This run uses the IHP SG13G2 PDK with a modified .lib file. The gates' delay, capacitance and power values were changed, so the results differ from those of the original IHP SG13G2. The other PDK files (.lef, .gds, wire RC) are unchanged.

## config.mk

```make
export PLATFORM = ihp-sg13g2
export DESIGN_NAME = fp_addsub_pipe
export DESIGN_NICKNAME = d
export VERILOG_FILES = /design/src/rtl/fp_addsub_pipe.sv
export SDC_FILE = /design/constraint.sdc
export NUM_CORES = 1
export LEC_CHECK = 0
export ABC_AREA = 1
export BUFFER_PORTS_ARGS = -buffer_cell sg13g2_buf_2
export CORE_UTILIZATION = 50
export DETAILED_ROUTE_END_ITERATION = 12
export LIB_FILES = /design/modified/sg13g2_stdcell_typ_1p20V_25C.lib
export PLACE_DENSITY = 0.73
export REMOVE_ABC_BUFFERS = 1
export SLEW_MARGIN = 5
export SYNTH_ARGS = -nofsm -noshare
export SYNTH_HDL_FRONTEND = slang
export SYNTH_SLANG_ARGS = --single-unit
```

## constraint.sdc

```tcl
create_clock -name clk -period 2.05 [get_ports clk]
set_clock_uncertainty 0.2 [all_clocks]
set_input_delay 0.1025 -clock clk [delete_from_list [all_inputs] [get_ports clk]]
set_output_delay 0.1025 -clock clk [all_outputs]
set_load 0.05 [all_outputs]
```

## src/rtl/fp_addsub_pipe.sv

```systemverilog
// Four-stage pipelined floating-point add/subtract with valid/ready handshake.
// Define FP_ROUND_RNE_EN for round-to-nearest-even; otherwise results are truncated.
module fp_addsub_pipe #(
  parameter int EXP_W = 8,
  parameter int MAN_W = 23
) (
  input  logic                       clk,
  input  logic                       rst_n,
  input  logic                       in_valid,
  output logic                       in_ready,
  input  logic [EXP_W+MAN_W:0]       in_a,
  input  logic [EXP_W+MAN_W:0]       in_b,
  input  logic                       in_sub,
  output logic                       out_valid,
  input  logic                       out_ready,
  output logic [EXP_W+MAN_W:0]       out_res,
  output logic [2:0]                 out_flags
);

  localparam int W  = 1 + EXP_W + MAN_W;
  localparam int MX = MAN_W + 4;   // {hidden, frac, G, R, S}
  localparam int SW = MAN_W + 5;   // MX plus carry
  localparam int EW = EXP_W + 2;   // signed exponent arithmetic width

  localparam logic [W-1:0]          QNAN  = {1'b0, {EXP_W{1'b1}}, 1'b1, {(MAN_W-1){1'b0}}};
  localparam logic signed [EW-1:0]  EMAX  = EW'(2**EXP_W - 1);
  localparam logic signed [EW-1:0]  E_ONE = EW'(1);

  logic advance;
  assign advance  = out_ready | ~out_valid;
  assign in_ready = advance;

  // ---------------- S1: unpack, order by magnitude, detect specials
  logic             sa, sb;
  logic [EXP_W-1:0] ea, eb;
  logic [MAN_W-1:0] fa, fb, fa_f, fb_f;
  logic             nan_a, nan_b, inf_a, inf_b;

  assign sa    = in_a[W-1];
  assign sb    = in_b[W-1] ^ in_sub;
  assign ea    = in_a[W-2:MAN_W];
  assign eb    = in_b[W-2:MAN_W];
  assign fa    = in_a[MAN_W-1:0];
  assign fb    = in_b[MAN_W-1:0];
  assign fa_f  = (ea == '0) ? '0 : fa;
  assign fb_f  = (eb == '0) ? '0 : fb;
  assign nan_a = (&ea) & (|fa);
  assign nan_b = (&eb) & (|fb);
  assign inf_a = (&ea) & ~(|fa);
  assign inf_b = (&eb) & ~(|fb);

  logic             l_sign, s_sign;
  logic [EXP_W-1:0] l_exp, s_exp;
  logic [MAN_W:0]   l_man, s_man;

  always_comb begin
    if ({ea, fa_f} >= {eb, fb_f}) begin
      l_sign = sa;  l_exp = ea;  l_man = {|ea, fa_f};
      s_sign = sb;  s_exp = eb;  s_man = {|eb, fb_f};
    end else begin
      l_sign = sb;  l_exp = eb;  l_man = {|eb, fb_f};
      s_sign = sa;  s_exp = ea;  s_man = {|ea, fa_f};
    end
  end

  logic             s1_v, s1_sign_l, s1_sign_s;
  logic [EXP_W-1:0] s1_exp, s1_diff;
  logic [MAN_W:0]   s1_man_l, s1_man_s;
  logic             s1_nan, s1_inval, s1_inf, s1_inf_sign;

  always_ff @(posedge clk or negedge rst_n) begin
    if (!rst_n) begin
      s1_v <= 1'b0; s1_sign_l <= 1'b0; s1_sign_s <= 1'b0;
      s1_exp <= '0; s1_diff <= '0; s1_man_l <= '0; s1_man_s <= '0;
      s1_nan <= 1'b0; s1_inval <= 1'b0; s1_inf <= 1'b0; s1_inf_sign <= 1'b0;
    end else if (advance) begin
      s1_v        <= in_valid;
      s1_sign_l   <= l_sign;
      s1_sign_s   <= s_sign;
      s1_exp      <= l_exp;
      s1_diff     <= l_exp - s_exp;
      s1_man_l    <= l_man;
      s1_man_s    <= s_man;
      s1_nan      <= nan_a | nan_b;
      s1_inval    <= inf_a & inf_b & (sa != sb);
      s1_inf      <= inf_a | inf_b;
      s1_inf_sign <= inf_a ? sa : sb;
    end
  end

  // ---------------- S2: align smaller operand with sticky collection
  logic [MX-1:0] ext_s, al_s;
  logic          stk;

  always_comb begin
    ext_s = {s1_man_s, 3'b000};
    al_s  = '0;
    stk   = 1'b0;
    if (32'(s1_diff) >= MAN_W + 3) begin
      al_s = {{(MX-1){1'b0}}, |s1_man_s};
    end else begin
      al_s = ext_s >> s1_diff;
      for (int unsigned i = 0; i < MX; i++)
        if (i < 32'(s1_diff)) stk = stk | ext_s[i];
      al_s[0] = al_s[0] | stk;
    end
  end

  logic             s2_v, s2_sign, s2_effsub, s2_zsign;
  logic [EXP_W-1:0] s2_exp;
  logic [MX-1:0]    s2_l, s2_s;
  logic             s2_nan, s2_inval, s2_inf, s2_inf_sign;

  always_ff @(posedge clk or negedge rst_n) begin
    if (!rst_n) begin
      s2_v <= 1'b0; s2_sign <= 1'b0; s2_effsub <= 1'b0; s2_zsign <= 1'b0;
      s2_exp <= '0; s2_l <= '0; s2_s <= '0;
      s2_nan <= 1'b0; s2_inval <= 1'b0; s2_inf <= 1'b0; s2_inf_sign <= 1'b0;
    end else if (advance) begin
      s2_v        <= s1_v;
      s2_sign     <= s1_sign_l;
      s2_effsub   <= s1_sign_l ^ s1_sign_s;
      s2_zsign    <= s1_sign_l & s1_sign_s;
      s2_exp      <= s1_exp;
      s2_l        <= {s1_man_l, 3'b000};
      s2_s        <= al_s;
      s2_nan      <= s1_nan;
      s2_inval    <= s1_inval;
      s2_inf      <= s1_inf;
      s2_inf_sign <= s1_inf_sign;
    end
  end

  // ---------------- S3: magnitude add/subtract (larger first, so never negative)
  logic             s3_v, s3_sign, s3_zsign;
  logic [EXP_W-1:0] s3_exp;
  logic [SW-1:0]    s3_sum;
  logic             s3_nan, s3_inval, s3_inf, s3_inf_sign;

  always_ff @(posedge clk or negedge rst_n) begin
    if (!rst_n) begin
      s3_v <= 1'b0; s3_sign <= 1'b0; s3_zsign <= 1'b0; s3_exp <= '0; s3_sum <= '0;
      s3_nan <= 1'b0; s3_inval <= 1'b0; s3_inf <= 1'b0; s3_inf_sign <= 1'b0;
    end else if (advance) begin
      s3_v        <= s2_v;
      s3_sign     <= s2_sign;
      s3_zsign    <= s2_zsign;
      s3_exp      <= s2_exp;
      s3_sum      <= s2_effsub ? ({1'b0, s2_l} - {1'b0, s2_s})
                               : ({1'b0, s2_l} + {1'b0, s2_s});
      s3_nan      <= s2_nan;
      s3_inval    <= s2_inval;
      s3_inf      <= s2_inf;
      s3_inf_sign <= s2_inf_sign;
    end
  end

  // ---------------- S4: normalise, round, pack
  int unsigned             lzc;
  logic [MX-1:0]           norm;
  logic signed [EW-1:0]    e_b, e_n, e_r;
  logic [MAN_W-1:0]        frac;
  logic [W-1:0]            res;
  logic [2:0]              flg;
`ifdef FP_ROUND_RNE_EN
  logic                    inc;
  logic [MAN_W+1:0]        mant_r;
`endif

  always_comb begin
    lzc = MX;
    for (int unsigned i = 0; i < MX; i++)
      if (s3_sum[i]) lzc = MX - 1 - i;
    e_b = $signed({2'b00, s3_exp});
    // carry case keeps the dropped LSB alive in the sticky position
    if (s3_sum[SW-1]) begin
      norm = {s3_sum[SW-1:2], s3_sum[1] | s3_sum[0]};
      e_n  = e_b + E_ONE;
    end else begin
      norm = s3_sum[MX-1:0] << lzc;
      e_n  = e_b - $signed(EW'(lzc));
    end
`ifdef FP_ROUND_RNE_EN
    inc    = norm[2] & (norm[1] | norm[0] | norm[3]);
    mant_r = {1'b0, norm[MX-1:3]} + {{(MAN_W+1){1'b0}}, inc};
    if (mant_r[MAN_W+1]) begin
      e_r  = e_n + E_ONE;
      frac = mant_r[MAN_W:1];
    end else begin
      e_r  = e_n;
      frac = mant_r[MAN_W-1:0];
    end
`else
    e_r  = e_n;
    frac = norm[MX-2:3];
`endif
  end

  always_comb begin
    res = '0;
    flg = '0;
    if (s3_nan || s3_inval) begin
      res    = QNAN;
      flg[2] = s3_inval;
    end else if (s3_inf) begin
      res = {s3_inf_sign, {EXP_W{1'b1}}, {MAN_W{1'b0}}};
    end else if (s3_sum == '0) begin
      res = {s3_zsign, {(W-1){1'b0}}};
    end else if (e_n < E_ONE) begin
      res    = {s3_sign, {(W-1){1'b0}}};
      flg[0] = 1'b1;
    end else if (e_r >= EMAX) begin
      res    = {s3_sign, {EXP_W{1'b1}}, {MAN_W{1'b0}}};
      flg[1] = 1'b1;
    end else begin
      res = {s3_sign, e_r[EXP_W-1:0], frac};
    end
  end

  always_ff @(posedge clk or negedge rst_n) begin
    if (!rst_n) begin
      out_valid <= 1'b0;
      out_res   <= '0;
      out_flags <= '0;
    end else if (advance) begin
      out_valid <= s3_v;
      out_res   <= res;
      out_flags <= flg;
    end
  end

endmodule

```

## ihp-sg13g2_excerpts/config.mk

```make
# Excerpt of ihp-sg13g2/config.mk
# A value set with ?= is a default, which the design's own settings replace.
export DONT_USE_CELLS += \
sg13g2_lgcp_1 \
sg13g2_sighold \
sg13g2_slgcp_1 \
sg13g2_dfrbp_2
export IO_PLACER_V ?= Metal2
export IO_PLACER_H ?= Metal3
export CORE_MARGIN ?= 17.5
export PLACE_DENSITY ?= 0.65
export MIN_ROUTING_LAYER    ?= Metal2
export MAX_ROUTING_LAYER    ?= Metal5
```

## ihp-sg13g2_excerpts/tech.lef

```lef
# Excerpt of ihp-sg13g2/lef/sg13g2_tech.lef
LAYER Metal2
  TYPE ROUTING ;
  DIRECTION VERTICAL ;
  PITCH 0.48 ;
  WIDTH 0.20 ;
END Metal2
LAYER Metal3
  TYPE ROUTING ;
  DIRECTION HORIZONTAL ;
  PITCH 0.42 ;
  WIDTH 0.20 ;
END Metal3
LAYER Metal4
  TYPE ROUTING ;
  DIRECTION VERTICAL ;
  PITCH 0.48 ;
  WIDTH 0.20 ;
END Metal4
LAYER Metal5
  TYPE ROUTING ;
  DIRECTION HORIZONTAL ;
  PITCH 0.42 ;
  WIDTH 0.20 ;
END Metal5
# Excerpt of ihp-sg13g2/lef/sg13g2_stdcell.lef
SITE CoreSite
  CLASS CORE ;
  SIZE 0.48 BY 3.78 ;
END CoreSite
```

## ihp-sg13g2_excerpts/setRC.tcl

```tcl
# Excerpt of ihp-sg13g2/setRC.tcl
# kohm/um and pF/um, for estimates until the routed wires are extracted.
set_layer_rc -layer Metal2 -resistance 2.53519E-03 -capacitance 1.69121E-04
set_layer_rc -layer Metal3 -resistance 1.54329E-03 -capacitance 1.82832E-04
set_layer_rc -layer Metal4 -resistance 6.31424E-04 -capacitance 1.66454E-04
set_layer_rc -layer Metal5 -resistance 6.84051E-04 -capacitance 8.57431E-05
set_wire_rc -signal -resistance 2.07259E-03 -capacitance 1.73072E-04
set_wire_rc -clock -resistance 2.48603E-03 -capacitance 1.44812E-04
```

## ihp-sg13g2_excerpts/modified/cells.lib

```liberty
/* modified .lib (not the original values) */
/* Excerpt of the modified library that the flow read. It holds, for a selection of cell families,
   the type with the most total area after synthesis of run 1. Some cells of the worst setup path
   after synthesis of run 1 are included. Some of that path's arcs have their delay table, with only
   the index points near the path's slews and loads. Where several tables fit an arc's edges, the
   slowest sets its delay; tables that set no delay on this path are left out. Further tables are
   examples, with their first few index points only. Other cells, attributes and tables are omitted.
   */
/* /design/modified/sg13g2_stdcell_typ_1p20V_25C.lib (modified) */
library (sg13g2_stdcell_typ_1p20V_25C) {
  delay_model : table_lookup;
  capacitive_load_unit (1,pf);
  leakage_power_unit : "1pW";
  time_unit : "1ns";
  voltage_unit : "1V";
  nom_voltage : 1.2;
  power_lut_template (POWER_7x7ds1) {
    variable_1 : input_transition_time;
    variable_2 : total_output_net_capacitance;
  }
  lu_table_template (TIMING_DELAY_7x7ds1) {
    variable_1 : input_net_transition;
    variable_2 : total_output_net_capacitance;
  }
  power_lut_template (passive_POWER_7x1ds1) {
    variable_1 : input_transition_time;
  }
  cell (sg13g2_a21oi_1) {
    area : 9.072;
    cell_leakage_power : 48.0803;
    pin (Y) {
      direction : "output";
      function : "!((A1*A2)+B1)";
      timing () {
        related_pin : "A1";
        timing_sense : negative_unate;
        timing_type : combinational;
        cell_rise (TIMING_DELAY_7x7ds1) {
          index_1 ("0.0186, 0.0966");
          index_2 ("0.001, 0.0234");
          values ( \
            "0.0351826, 0.134027", \
            "0.0544859, 0.158371" \
          );
        }
      }
    }
    pin (A1) {
      direction : "input";
      capacitance : 0.00250155;
      rise_capacitance : 0.00247831;
      fall_capacitance : 0.00252479;
    }
    pin (A2) {
      direction : "input";
      capacitance : 0.00253108;
      rise_capacitance : 0.00256953;
      fall_capacitance : 0.00249262;
    }
    pin (B1) {
      direction : "input";
      capacitance : 0.00238898;
      rise_capacitance : 0.0024475;
      fall_capacitance : 0.00233047;
    }
  }
  cell (sg13g2_and2_1) {
    area : 9.072;
    cell_leakage_power : 60.5484;
    pin (X) {
      direction : "output";
      function : "(A*B)";
    }
    pin (A) {
      direction : "input";
      capacitance : 0.00264426;
      rise_capacitance : 0.00264614;
      fall_capacitance : 0.00264237;
    }
    pin (B) {
      direction : "input";
      capacitance : 0.00263756;
      rise_capacitance : 0.00269308;
      fall_capacitance : 0.00258205;
    }
  }
  cell (sg13g2_and4_1) {
    area : 14.5152;
    pin (X) {
      direction : "output";
      function : "(A*B*C*D)";
      timing () {
        related_pin : "B";
        timing_sense : positive_unate;
        timing_type : combinational;
        cell_rise (TIMING_DELAY_7x7ds1) {
          index_1 ("0.0186, 0.0966");
          index_2 ("0.001, 0.0234, 0.039");
          values ( \
            "0.110997, 0.183393, 0.222514", \
            "0.13663, 0.209274, 0.248805" \
          );
        }
      }
    }
    pin (A) {
      direction : "input";
      capacitance : 0.00246456;
      rise_capacitance : 0.00245066;
      fall_capacitance : 0.00247847;
    }
    pin (B) {
      direction : "input";
      capacitance : 0.00259562;
      rise_capacitance : 0.00263147;
      fall_capacitance : 0.00255976;
    }
    pin (C) {
      direction : "input";
      capacitance : 0.00259084;
      rise_capacitance : 0.00263637;
      fall_capacitance : 0.00254531;
    }
    pin (D) {
      direction : "input";
      capacitance : 0.00259912;
      rise_capacitance : 0.00265446;
      fall_capacitance : 0.00254376;
    }
  }
  cell (sg13g2_buf_1) {
    area : 7.2576;
    cell_leakage_power : 61.7775;
    pin (X) {
      direction : "output";
      function : "A";
    }
    pin (A) {
      direction : "input";
      capacitance : 0.00276134;
      rise_capacitance : 0.00279713;
      fall_capacitance : 0.00272554;
    }
  }
  cell (sg13g2_buf_8) {
    area : 23.5872;
    pin (X) {
      direction : "output";
      function : "A";
      timing () {
        related_pin : "A";
        timing_sense : positive_unate;
        timing_type : combinational;
        cell_fall (TIMING_DELAY_7x7ds1) {
          index_1 ("0.0186, 0.0966");
          index_2 ("0.001, 0.1872");
          values ( \
            "0.0365637, 0.0745787", \
            "0.0581148, 0.0968316" \
          );
        }
      }
    }
    pin (A) {
      direction : "input";
      capacitance : 0.0104503;
      rise_capacitance : 0.0106248;
      fall_capacitance : 0.0102757;
    }
  }
  cell (sg13g2_dfrbpq_1) {
    area : 48.9888;
    cell_leakage_power : 285.889;
    pin (Q) {
      direction : "output";
      function : "IQ";
      timing () {
        related_pin : "CLK";
        timing_sense : non_unate;
        timing_type : rising_edge;
        cell_rise (TIMING_DELAY_7x7ds1) {
          index_1 ("0.0186, 0.0966, 0.174");
          index_2 ("0.001, 0.0234");
          values ( \
            "0.112545, 0.15952", \
            "0.139596, 0.186985", \
            "0.158077, 0.20538" \
          );
        }
      }
    }
    pin (CLK) {
      direction : "input";
      capacitance : 0.00299125;
      rise_capacitance : 0.0032069;
      fall_capacitance : 0.00273967;
      internal_power () {
        rise_power (passive_POWER_7x1ds1) {
          index_1 ("0.0186, 0.0966, 0.174");
          values ( \
            "0.0113782, 0.0109803, 0.0110075" \
          );
        }
      }
    }
    pin (D) {
      direction : "input";
      capacitance : 0.00153319;
      rise_capacitance : 0.00152229;
      fall_capacitance : 0.0015441;
    }
    pin (RESET_B) {
      direction : "input";
      capacitance : 0.00549359;
      rise_capacitance : 0.00550432;
      fall_capacitance : 0.00548465;
    }
    ff (IQ,IQN) {
      clear : "RESET_B'";
      clocked_on : "CLK";
      next_state : "D";
    }
  }
  cell (sg13g2_inv_1) {
    area : 5.4432;
    cell_leakage_power : 42.2121;
    pin (Y) {
      direction : "output";
      function : "!(A)";
    }
    pin (A) {
      direction : "input";
      capacitance : 0.00237998;
      rise_capacitance : 0.00242294;
      fall_capacitance : 0.00233704;
    }
  }
  cell (sg13g2_inv_8) {
    area : 18.144;
    pin (Y) {
      direction : "output";
      function : "!(A)";
      timing () {
        related_pin : "A";
        timing_sense : negative_unate;
        timing_type : combinational;
        cell_rise (TIMING_DELAY_7x7ds1) {
          index_1 ("0.0186, 0.0966");
          index_2 ("0.001, 0.1872, 0.312");
          values ( \
            "0.0148618, 0.0770114, 0.116553", \
            "0.0273451, 0.115584, 0.156725" \
          );
        }
      }
    }
    pin (A) {
      direction : "input";
      capacitance : 0.0186341;
      rise_capacitance : 0.0189672;
      fall_capacitance : 0.0183009;
    }
  }
  cell (sg13g2_mux2_1) {
    area : 18.144;
    cell_leakage_power : 108.389;
    pin (X) {
      direction : "output";
      function : "(!S*A0)+(S*A1)";
      timing () {
        related_pin : "A0";
        timing_sense : positive_unate;
        timing_type : combinational;
        cell_rise (TIMING_DELAY_7x7ds1) {
          index_1 ("0.0186, 0.0966");
          index_2 ("0.001, 0.0234, 0.039");
          values ( \
            "0.0466575, 0.0883638, 0.114579", \
            "0.0676308, 0.109534, 0.135806" \
          );
        }
      }
    }
    pin (A0) {
      direction : "input";
      capacitance : 0.00236347;
      rise_capacitance : 0.00239956;
      fall_capacitance : 0.00232737;
    }
    pin (A1) {
      direction : "input";
      capacitance : 0.00245192;
      rise_capacitance : 0.00248787;
      fall_capacitance : 0.00241597;
    }
    pin (S) {
      direction : "input";
      capacitance : 0.00429276;
      rise_capacitance : 0.0043321;
      fall_capacitance : 0.00425343;
    }
  }
  cell (sg13g2_nand2_1) {
    area : 7.2576;
    cell_leakage_power : 32.4982;
    pin (Y) {
      direction : "output";
      function : "!(A*B)";
      timing () {
        related_pin : "A";
        timing_sense : negative_unate;
        timing_type : combinational;
        cell_rise (TIMING_DELAY_7x7ds1) {
          index_1 ("0.0186, 0.0966");
          index_2 ("0.001, 0.0234");
          values ( \
            "0.0156754, 0.0599336", \
            "0.0301569, 0.089364" \
          );
        }
      }
      internal_power () {
        related_pin : "B";
        rise_power (POWER_7x7ds1) {
          index_1 ("0.0186, 0.0966");
          index_2 ("0.001, 0.0234, 0.039");
          values ( \
            "0.00151534, 0.00162995, 0.00161078", \
            "0.00139683, 0.0015242, 0.00152824" \
          );
        }
      }
    }
    pin (A) {
      direction : "input";
      capacitance : 0.00253962;
      rise_capacitance : 0.00257632;
      fall_capacitance : 0.00250291;
    }
    pin (B) {
      direction : "input";
      capacitance : 0.00262075;
      rise_capacitance : 0.00272451;
      fall_capacitance : 0.00251698;
    }
  }
  cell (sg13g2_nor2_1) {
    area : 7.2576;
    cell_leakage_power : 72.1434;
    pin (Y) {
      direction : "output";
      function : "!(A+B)";
    }
    pin (A) {
      direction : "input";
      capacitance : 0.0031319;
      rise_capacitance : 0.00310255;
      fall_capacitance : 0.00316126;
    }
    pin (B) {
      direction : "input";
      capacitance : 0.00300663;
      rise_capacitance : 0.00308255;
      fall_capacitance : 0.0029307;
    }
  }
  cell (sg13g2_nor4_2) {
    area : 21.7728;
    pin (Y) {
      direction : "output";
      function : "!(A+B+C+D)";
      timing () {
        related_pin : "C";
        timing_sense : negative_unate;
        timing_type : combinational;
        cell_rise (TIMING_DELAY_7x7ds1) {
          index_1 ("0.0186, 0.0966");
          index_2 ("0.001, 0.0468");
          values ( \
            "0.0841704, 0.337186", \
            "0.105952, 0.361219" \
          );
        }
      }
    }
    pin (A) {
      direction : "input";
      capacitance : 0.00593165;
      rise_capacitance : 0.00586312;
      fall_capacitance : 0.00600016;
    }
    pin (B) {
      direction : "input";
      capacitance : 0.00588867;
      rise_capacitance : 0.0058708;
      fall_capacitance : 0.00590654;
    }
    pin (C) {
      direction : "input";
      capacitance : 0.00584222;
      rise_capacitance : 0.00587115;
      fall_capacitance : 0.00581329;
    }
    pin (D) {
      direction : "input";
      capacitance : 0.00569999;
      rise_capacitance : 0.00589024;
      fall_capacitance : 0.00550974;
    }
  }
  cell (sg13g2_o21ai_1) {
    area : 9.072;
    cell_leakage_power : 92.4472;
    pin (Y) {
      direction : "output";
      function : "!((A1+A2)*B1)";
      timing () {
        related_pin : "B1";
        timing_sense : negative_unate;
        timing_type : combinational;
        when : "(!A1 * A2)";
        cell_fall (TIMING_DELAY_7x7ds1) {
          index_1 ("0.0186, 0.0966");
          index_2 ("0.001, 0.0234, 0.039");
          values ( \
            "0.0247313, 0.101591, 0.153645", \
            "0.0415681, 0.133573, 0.18641" \
          );
        }
      }
      internal_power () {
        related_pin : "B1";
        rise_power (POWER_7x7ds1) {
          index_1 ("0.0186, 0.0966, 0.174");
          index_2 ("0.001, 0.0234");
          values ( \
            "0.00210589, 0.0027445", \
            "0.00191518, 0.002451", \
            "0.00209956, 0.00227113" \
          );
        }
      }
    }
    pin (A1) {
      direction : "input";
      capacitance : 0.00411329;
      rise_capacitance : 0.0042263;
      fall_capacitance : 0.00400028;
    }
    pin (A2) {
      direction : "input";
      capacitance : 0.00407553;
      rise_capacitance : 0.0043036;
      fall_capacitance : 0.00384747;
    }
    pin (B1) {
      direction : "input";
      capacitance : 0.00391575;
      rise_capacitance : 0.00402554;
      fall_capacitance : 0.00380596;
    }
  }
  cell (sg13g2_or4_1) {
    area : 14.5152;
    cell_leakage_power : 89.3585;
    pin (X) {
      direction : "output";
      function : "(A+B+C+D)";
      timing () {
        related_pin : "A";
        timing_sense : positive_unate;
        timing_type : combinational;
        cell_rise (TIMING_DELAY_7x7ds1) {
          index_1 ("0.0186, 0.0966, 0.174");
          index_2 ("0.001, 0.0234, 0.039");
          values ( \
            "0.04053, 0.0823146, 0.108826", \
            "0.066378, 0.108071, 0.134591", \
            "0.0842394, 0.126673, 0.153097" \
          );
        }
      }
    }
    pin (A) {
      direction : "input";
      capacitance : 0.00248434;
      rise_capacitance : 0.00249698;
      fall_capacitance : 0.00247169;
    }
    pin (B) {
      direction : "input";
      capacitance : 0.00239726;
      rise_capacitance : 0.00243096;
      fall_capacitance : 0.00236358;
    }
    pin (C) {
      direction : "input";
      capacitance : 0.00236581;
      rise_capacitance : 0.00241476;
      fall_capacitance : 0.00231688;
    }
    pin (D) {
      direction : "input";
      capacitance : 0.002287;
      rise_capacitance : 0.00238711;
      fall_capacitance : 0.00218689;
    }
  }
  cell (sg13g2_xnor2_1) {
    area : 14.5152;
    cell_leakage_power : 136.337;
    pin (Y) {
      direction : "output";
      function : "!(A^B)";
      timing () {
        related_pin : "A";
        timing_sense : non_unate;
        timing_type : combinational;
        cell_rise (TIMING_DELAY_7x7ds1) {
          index_1 ("0.0186, 0.0966, 0.174");
          index_2 ("0.001, 0.0234, 0.039");
          values ( \
            "0.0484125, 0.165909, 0.245949", \
            "0.0729246, 0.194539, 0.274902", \
            "0.088152, 0.219267, 0.300324" \
          );
        }
      }
    }
    pin (A) {
      direction : "input";
      capacitance : 0.00607153;
      rise_capacitance : 0.00610738;
      fall_capacitance : 0.00603569;
    }
    pin (B) {
      direction : "input";
      capacitance : 0.00549537;
      rise_capacitance : 0.00551838;
      fall_capacitance : 0.00547237;
    }
  }
}
```

The following results are with the modified .lib, not the original.
Word-level counts from Yosys, hierarchy flattened
Cells that the tools add are included.

Input bits: 69. Logic and storage cells: 223. Register bits after elaboration: 217.

Order comparisons: 28. $add $sub $neg: 5. Bitwise gates (word level): 41. Multiplexer cells: 101. Equal/unequal tests: 1. Shift-type cells: 2. Reductions and logical operators: 11.

Operators with widths (number): two-way mux 32 bit (29); < comparator 5 x 8 -> 1 bit (first input constant) (11); < comparator 4 x 8 -> 1 bit (first input constant) (8); two-way mux 31 bit (2); two-way mux 1 bit (57); two-way mux 24 bit (2); two-way mux 23 bit (2); OR reduction 23 bit (2); < comparator 3 x 8 -> 1 bit (first input constant) (4); left shift 27 x 32 -> 26 bit (1); >= comparator 31 bit (1); bitwise OR 1 bit (29); adder 27 x 27 -> 28 bit (1); zero test 28 bit (1); two-way mux 28 bit (1); subtractor 27 x 27 -> 28 bit (1); two-way mux 27 bit (1); >> shifter 27 x 8 -> 27 bit (1); two-way mux 26 bit (1); OR reduction 24 bit (1); zero test 8 bit (2); two-way mux 8 bit (2); AND reduction 8 bit (2); OR reduction 8 bit (2); other kinds (14) (25).

Logic depth before layout (Yosys ltp)
Gate-level depths: netlist of run 1.

Depth in word-level cells: 76. Depth in mapped cells: 44. Depth with buffers taken out: 44.

Worst setup path after synthesis of run 1
No wires, ideal clock.

Path type: input to register. From: input in_b[26]. To: register s1_diff[7]. Cell stages on the path: 29. Path slack: 0.372 ns. Data required time: 1.767 ns. Arrival time: 1.396 ns. Path through: buf_8 nor4_2 nand2_2 buf_8 inv_8 buf_16 nor2b_2 nand2_1 nor2b_2 o21ai_1 nor3_2 and4_1 nand2_2 nand3_1 buf_4 buf_16 nand2_2 nand2_2 nand3_1 nand3_1 nand3_1 nand3_1 nand2_2 nand2_2 nand2_2 nand2_2 nand2_2 nand2_2 nand2_2.

Longest elaborated chain between the ends: 5. Elaborated cells on any way between the ends: 6. Classes of those cells: add/sub (1); order compare (1); mux (3); reduce/logical (1).

RTL lines: start, declared (RTL line 12) `input logic [EXP_W+MAN_W:0] in_b,`; zero test 8 bit (RTL line 46) `assign fb_f = (eb == '0) ? '0 : fb;`; two-way mux 23 bit (RTL line 46); >= comparator 31 bit (RTL line 57) `if ({ea, fa_f} >= {eb, fb_f}) begin`; two-way mux 8 bit (RTL line 57); subtractor 8 bit (*) (RTL line 81) `s1_diff <= l_exp - s_exp;`; end signal, assigned (RTL line 81); end, declared (RTL line 67) `logic [EXP_W-1:0] s1_exp, s1_diff;`.

Every way passes the cells marked *; elsewhere a longest branch is shown, timed or not. A chain may end at the register's enable or synchronous reset.

Worst setup path after layout of run 1
From: input in_b[30]. To: register s1_man_l[1].

Longest elaborated chain between the ends: 4.

RTL lines: zero test 8 bit (RTL line 46); two-way mux 23 bit (RTL line 46); >= comparator 31 bit (RTL line 57); two-way mux 24 bit (*) (RTL line 57); end signal, assigned (RTL line 82) `s1_man_l <= l_man;`; end, declared (RTL line 68) `logic [MAN_W:0] s1_man_l, s1_man_s;`.

Marked as above.

The excerpt's cells in the synthesized netlist of run 1
Cells by type: dfrbpq_1 (number 217, area 10630.6 sq um); nand2_1 (number 566, area 4107.8 sq um); o21ai_1 (number 347, area 3148.0 sq um); a21oi_1 (number 194, area 1760.0 sq um); inv_1 (number 274, area 1491.4 sq um); nor2_1 (number 149, area 1081.4 sq um); buf_1 (number 123, area 892.7 sq um); mux2_1 (number 20, area 362.9 sq um); xnor2_1 (number 20, area 290.3 sq um); buf_8 (number 8, area 188.7 sq um); nor4_2 (number 4, area 87.1 sq um); and2_1 (number 4, area 36.3 sq um); inv_8 (number 2, area 36.3 sq um); and4_1 (number 2, area 29.0 sq um); or4_1 (number 2, area 29.0 sq um); types not in the excerpt (24) (number 439, area 4569.8 sq um); all cells (number 2371, area 28741.2 sq um).

Slew, load and delay along the worst setup path after synthesis of run 1
No wires, ideal clock.

Path type: input to register. Input arrival: 0.1025 ns.

Arc by arc: buf_8 (arc A->X, edge in and out fall->fall, input slew 0.0000 ns, load 0.0219 pF, arc delay 0.0357 ns); nor4_2 (arc C->Y, edge in and out fall->rise, input slew 0.0134 ns, load 0.0052 pF, arc delay 0.1061 ns); nand2_2 (arc B->Y, edge in and out rise->fall, input slew 0.0976 ns, load 0.0103 pF, arc delay 0.0555 ns); buf_8 (arc A->X, edge in and out fall->fall, input slew 0.0383 ns, load 0.0301 pF, arc delay 0.0480 ns); inv_8 (arc A->Y, edge in and out fall->rise, input slew 0.0159 ns, load 0.0242 pF, arc delay 0.0221 ns); buf_16 (arc A->X, edge in and out rise->rise, input slew 0.0179 ns, load 0.0423 pF, arc delay 0.0370 ns); nor2b_2 (arc A->Y, edge in and out rise->fall, input slew 0.0142 ns, load 0.0123 pF, arc delay 0.0298 ns); nand2_1 (arc A->Y, edge in and out fall->rise, input slew 0.0334 ns, load 0.0053 pF, arc delay 0.0274 ns); nor2b_2 (arc B_N->Y, edge in and out rise->rise, input slew 0.0285 ns, load 0.0040 pF, arc delay 0.0849 ns); o21ai_1 (arc B1->Y, edge in and out rise->fall, input slew 0.0385 ns, load 0.0085 pF, arc delay 0.0560 ns); nor3_2 (arc C->Y, edge in and out fall->rise, input slew 0.0560 ns, load 0.0054 pF, arc delay 0.0714 ns); and4_1 (arc B->X, edge in and out rise->rise, input slew 0.0697 ns, load 0.0052 pF, arc delay 0.1415 ns); (+5 left out); nand2_2 (arc A->Y, edge in and out fall->rise, input slew 0.0202 ns, load 0.0075 pF, arc delay 0.0209 ns); nand3_1 (arc A->Y, edge in and out rise->fall, input slew 0.0256 ns, load 0.0074 pF, arc delay 0.0588 ns); nand3_1 (arc A->Y, edge in and out fall->rise, input slew 0.0588 ns, load 0.0078 pF, arc delay 0.0415 ns); nand3_1 (arc A->Y, edge in and out rise->fall, input slew 0.0385 ns, load 0.0074 pF, arc delay 0.0621 ns); nand3_1 (arc A->Y, edge in and out fall->rise, input slew 0.0600 ns, load 0.0077 pF, arc delay 0.0417 ns); nand2_2 (arc A->Y, edge in and out rise->fall, input slew 0.0380 ns, load 0.0103 pF, arc delay 0.0376 ns); nand2_2 (arc A->Y, edge in and out fall->rise, input slew 0.0328 ns, load 0.0076 pF, arc delay 0.0234 ns); nand2_2 (arc A->Y, edge in and out rise->fall, input slew 0.0221 ns, load 0.0048 pF, arc delay 0.0257 ns); nand2_2 (arc A->Y, edge in and out fall->rise, input slew 0.0241 ns, load 0.0076 pF, arc delay 0.0217 ns); nand2_2 (arc A->Y, edge in and out rise->fall, input slew 0.0202 ns, load 0.0048 pF, arc delay 0.0253 ns); nand2_2 (arc A->Y, edge in and out fall->rise, input slew 0.0227 ns, load 0.0050 pF, arc delay 0.0188 ns); nand2_2 (arc A->Y, edge in and out rise->fall, input slew 0.0164 ns, load 0.0015 pF, arc delay 0.0196 ns).

Arrival time: 1.3956 ns. Data required time: 1.7672 ns. Path slack: 0.3716 ns.

The following results are with the modified .lib, not the original.
==> metrics.txt, run 1 <==
status finished with violations; failing checks hold timing; Syn. warnings 1; drt wl/cell 22.7 um; Clock transition at path regs 0.02 ns; Clock Path Buffers 3; Post-DP Area a little under 0.03 mm^2; GRT Residual Overflow 0; # setup viols final 0; syn_area_per_cell between 10 and 15 um^2; number of global-route vias before repair 15933; filler instances 3236; library cells used by synthesis 39; Reg area 0.0106 mm^2; CTS H-tree depth 2; P per Cell Area 674 mW/mm^2; Avg Vias per Cell 6.13; initial antenna violation count 0; leading post-synthesis cells by cell area dfrbpq_1, nand2_1, o21ai_1, a21oi_1, inv_1; PortBufs 105; largest area contributor in the netlist dfrbpq_1; routed wl Metal3 25.8 mm; clock root buffer buf_8; post-synth top area share 0.370; relative slew slack 0.873; antenna viol nets, final 0; drt initial violations between 1000 and 1500; CP Max Fanout 8; sequential area share after synthesis 0.370; CTS tree done; pre-CTS setup slack around 0.067 ns; FMAX 0.498 GHz; Area growth, synth to finish 14.9%; final period utilization 0.979; crit path time final roughly 2 ns; Hold Violations, Final 1; setup ws final ~0.043 ns; # Taps 0; critical path data arrival time 1.89 ns; Residual DRC 0; Total Nets Final 2767; Rows 63; die extent in x 275 um; global-route wire length before repair between 90 and 100 mm; Top FF cell, synth dfrbpq_1; Metal4 wire len 4.13 mm; Cells after Synth ~2400; Worst VDD drop 0.0188 V; Diodes inserted 0; WHS -0.00172 ns; slowest stage cell, crit path dlygate4sd3_1; Setup crit start kind input port; Initial Util 0.505; Metal2 Wirelength ~31 mm; cell area after layout about 0.033 mm^2; Max Slew Vio Count 0; pins over their fanout limit 0; Detail Placement HPWL a little under 50 mm; Skew-Pair Late Insertion Delay roughly 0.17 ns; MaxCap Viol Count 0; overall power 22.3 mW; final core occ 0.580; Syn Std Cell Area 0.0287 mm^2; worst-margin pin slew 0.319 ns; I/O pin count 106; Routed Wire Length just over 60 mm; Seq cells post-synth 217; Req. time, crit path ~1.9 ns; Total GRT Usage 0.102; DRT Pass-1 Iters 5; DP Cell Count 2537; layout cell share with drive strength beyond 1 0.100; cell mode on critical path buf_1; CP endpoint kind register; die area about 0.075 mm^2; Layout Cells excl Fill 2698; Die Y 275 um; area of the multi-input gates 0.0151 mm^2; TritonCTS buffer count 33; Setup CP Type in -> reg; highest routed metal layer Metal5; Clock Sinks ~220; hold crit path type reg -> reg; global placement routability congestion 0.529; largest net degree at the start of global routing 9; LEAKAGE ~1100 nW; Max stage delay on crit path 0.22 ns; Vias 16527; CORE AREA 0.0569 mm^2
stage by stage:
stage | setup TNS, ns | hold WS (ns)
after global routing | -0.115 | 0.00823
after CTS | 0 | 0.000567
after floorplan | -1150.95 | -0.0277
final | 0 | -0.00172
after detailed placement | 0 | -0.00457
after global placement | 0 | -0.00664
per-layer routing:
layer,track usage,vias up
Metal4,0.00775,2
Metal1,-,8516
Metal3,0.156,641
Metal2,0.256,7368
Metal5,0,-
critical path, delay by kind of cell:
| kind | cells | cell delay, ns |
|---|---|---|
| buf+inv | 31 | 1.38 |
| simple gates | 3 | 0.29 |
| compound gates | 2 | 0.13 |
synth_stat cells (10+ instances only):
cell type  instances
a21o_1            30
a21oi_1          194
a22oi_1           18
buf_1            123
buf_4             10
dfrbpq_1         217
inv_1            274
inv_2             12
mux2_1            20
nand2_1          566
nand2_2           42
nand2b_1          68
nand3_1          140
nand4_1           28
nor2_1           149
nor2b_1           12
nor3_1            16
nor4_1            15
o21ai_1          347
xnor2_1           20
registers in the layout, indices dropped and copies added (netlist names), 3 cells and up:
signal     flops
out_res       32
s3_sum        28
s2_s          27
s1_man_l      24
s1_man_s      24
s2_l          24
s1_diff        8
s1_exp         8
s2_exp         8
s3_exp         8
out_flags      3
where the power goes:
| group | switching, mW | internal [mW] |
|---|---|---|
| sequential | 0.811 | 8.30 |
| combinational | 6.08 | 3.47 |
| clock | 1.35 | 2.25 |
| total | 8.23 | 14.0 |
cells by family (layout without fill, tap and decap cells):
group | after synthesis | in the layout | share of synthesized area
buf+inv | 442 | 769 | 0.107
compound gates | 596 | 596 | 0.194
xor+xnor | 26 | 26 | 0.0131
mux | 20 | 20 | 0.0126
flops | 217 | 217 | 0.370
simple gates | 1070 | 1070 | 0.303
area by class of cell:
class | instances | area share
multi-input cells | 1712 | 0.457
flip-flops and latches | 217 | 0.322
repair buffers | 444 | 0.128
inverters | 290 | 0.0502
clock buffers | 34 | 0.0423
clock inverters | 1 | 0.000549
worst paths after layout:
| path | startpoint | endpoint | slack [ns] | cells past startpoint |
|---|---|---|---|---|
| setup / recovery | in_b[30] | s1_man_l[1] | 0.04 | 36 |
| hold / removal | out_res[28] | out_res[28] | -0.002 | 2 |
| min in group asynchronous | rst_n | s3_exp[7] | 0.15 | 3 |
| hold reg to reg | out_res[28] | out_res[28] | -0.002 | 2 |
| setup reg to reg | s3_sum[5] | out_res[26] | 0.15 | 26 |
| max in group asynchronous | rst_n | s1_man_l[3] | 1.03 | 6 |
repair_timing:
item / CTS / global route
hold endpoints to repair: 84 / 0
hold buffers: 76 / 0
setup endpoints to repair: 0 / 53
gates resized for setup: 0 / 52
setup buffers: 0 / 51
cells in the final DEF (no fill, tap or decap), types with 15 or more instances in the layout:
master and count:
a21o_1 30, o21ai_1 347, nand2_2 49, nand2_1 559, nand3_1 140, a22oi_1 18
dlygate4sd3_1 75, nand4_1 28, nor4_1 15, inv_1 273, dfrbpq_1 212, mux2_1 20
nand2b_1 68, a21oi_1 190, buf_2 129, buf_16 28, xnor2_1 20, nor3_1 16
nor2_1 147, buf_1 232
Power figures use the tool's default switching activity.
==> run 2, diff against run 1 <==
Settings changed: CTS_BUF_LIST set to sg13g2_buf_8.
The following results are with the modified .lib, not the original.
==> metrics.txt, run 2 (synthesis results as in run 1) <==
register-to-register setup slack about 0.14 ns; Total Nets Final 2747; relative slew slack 0.869; Sw Ratio 0.383; area of the multi-input gates 0.0151 mm^2; global placement routability congestion 0.529; status finished with violations; Total GRT Usage 0.101; max reg flops 32; die area between 0.07 and 0.08 mm^2; Diodes inserted 0; Die Y 275 um; Avg Vias per Cell 6.12; P per Cell Area 652 mW/mm^2; final period utilization 0.980; Skew-Pair Late Insertion Delay 0.16 ns; I/O pin count 106; GRT Residual Overflow 0; TritonCTS buffer count 33; Req. time, crit path 1.92 ns; Detail Placement HPWL 48.3 mm; die extent in x 275 um; hold path endpoint out_res[26]; global-route wire length before repair 95.7 mm; CP endpoint kind register; Post-DP Area 0.0298 mm^2; MaxCap Viol Count 0; routed wl Metal3 25.6 mm; Clock Path Buffers 3; # Taps 0; Max stage delay on crit path 0.24 ns; Area growth, synth to finish 11.6%; Setup crit start kind input port; Setup CP Type in -> reg; Routed Wire Length 60.6 mm; slowest stage cell, crit path dlygate4sd3_1; failing checks hold timing; Max Slew Vio Count 0; clock power share 0.114; Reg area 0.0106 mm^2; Clock Sinks 217; hold crit path type reg -> reg; cell mode on critical path buf_1; clock root buffer buf_8; Hold Violations, Final 4; Vias between 15000 and 20000; initial antenna violation count 0; DRT Pass-1 Iters 5; reg2reg start s3_sum[5]; Comb pwr share 0.451; Initial Util 0.505; pins over their fanout limit 0; CP Max Fanout 8; antenna viol nets, final 0; commonest cells after routing, fill and taps aside nand2_1, o21ai_1, inv_1, buf_1, dfrbpq_1; filler instances 3330; FMAX 0.498 GHz; worst-margin pin slew 0.329 ns; Min-Delay Startpoint out_res[26]; net switching power around 8 mW; drt initial violations 1001; internal power 12.9 mW; layout cell share with drive strength beyond 1 0.0960; Seq pwr share 0.435; CORE AREA about 0.057 mm^2; Worst VDD drop about 0.020 V; Clock transition at path regs 0.02 ns; register bank with the most flops out_res; most common cell after layout, fill and taps aside nand2_1; LEAKAGE 1150 nW; drt wl/cell between 20 and 25 um; Hold Path Depth 2; Metal2 Wirelength 31.1 mm; CTS tree done; largest net degree at the start of global routing 9; number of global-route vias before repair 15791; Metal4 wire len 3.96 mm; Rows 63; CTS H-tree depth 2; reg2reg end out_res[26]; critical path data arrival time approximately 1.9 ns; reg2reg path depth 26; # setup viols final 0; PortBufs 105; cell area after layout 0.0321 mm^2; Residual DRC 0; crit path time final 2.01 ns; biggest regs out_res: 32 flops, s3_sum: 28 flops, s2_s: 27 flops; WHS -0.00257 ns; overall power 20.9 mW
run 2: worst max-delay path by stage:
stage,startpoint,to,slack (ns)
finish,in_b[28],s1_man_l[1],0.04
global route,in_b[28],s1_diff[7],-0.04
CTS,in_a[25],s1_man_l[21],0.03
detailed placement,in_a[24],s1_diff[7],0.07
global placement,in_a[28],s1_diff[7],0.12
floorplan,out_valid,s2_s[15],-7.08
run 2: layer usage:
| layer | track usage | up-vias | share of wire |
|---|---|---|---|
| Metal3 | 0.155 | 623 | 0.42 |
| Metal2 | 0.252 | 7302 | 0.51 |
| Metal4 | 0.00792 | 0 | 0.065 |
| Metal1 | - | 8468 | - |
| Metal5 | 0 | - | 0 |
run 2: final cells by class:
type,count,area share
Clock inverter,2,0.000736
Multi-Input combinational cell,1712,0.471
Timing Repair Buffer,424,0.120
Sequential cell,217,0.332
Clock buffer,33,0.0243
Inverter,290,0.0522
run 2: critical path, delay by kind of cell:
kind,cells,cell delay [ns]
buffers and inverters,30,1.38
and+or+nand+nor,3,0.31
AOI/OAI and AO/OA,2,0.13
run 2: metrics by stage:
stage,setup TNS [ns],worst slack (ns),instances,util,hold WS (ns)
after CTS,0,0.0311,2626,0.554,0.000195
after global routing,-0.195,-0.0403,2678,0.563,0.00407
final,0,0.0409,2678,0.563,-0.00257
after detailed placement,0,0.0665,2537,0.524,-0.00457
after global placement,0,0.117,2537,0.524,-0.00664
after floorplan,-1150.95,-7.08,2219,-,-0.0277
run 2: power by group through the flow:
stage	Combinational, mW	Clock, mW	Sequential (mW)
6_report	9.44	2.38	9.10
5_1_grt	10.6	2.55	9.27
4_1_cts	9.09	2.40	9.11
3_5_place_dp	8.97	0	9.14
3_3_place_gp	8.79	0	9.10
2_1_floorplan	6.20	0	9.45
run 2: timing repair:
item	CTS	global route
hold buffers	54	0
setup buffers	0	58
hold endpoints to repair	77	0
resized for setup	0	53
endpoints found under the setup margin	0	58
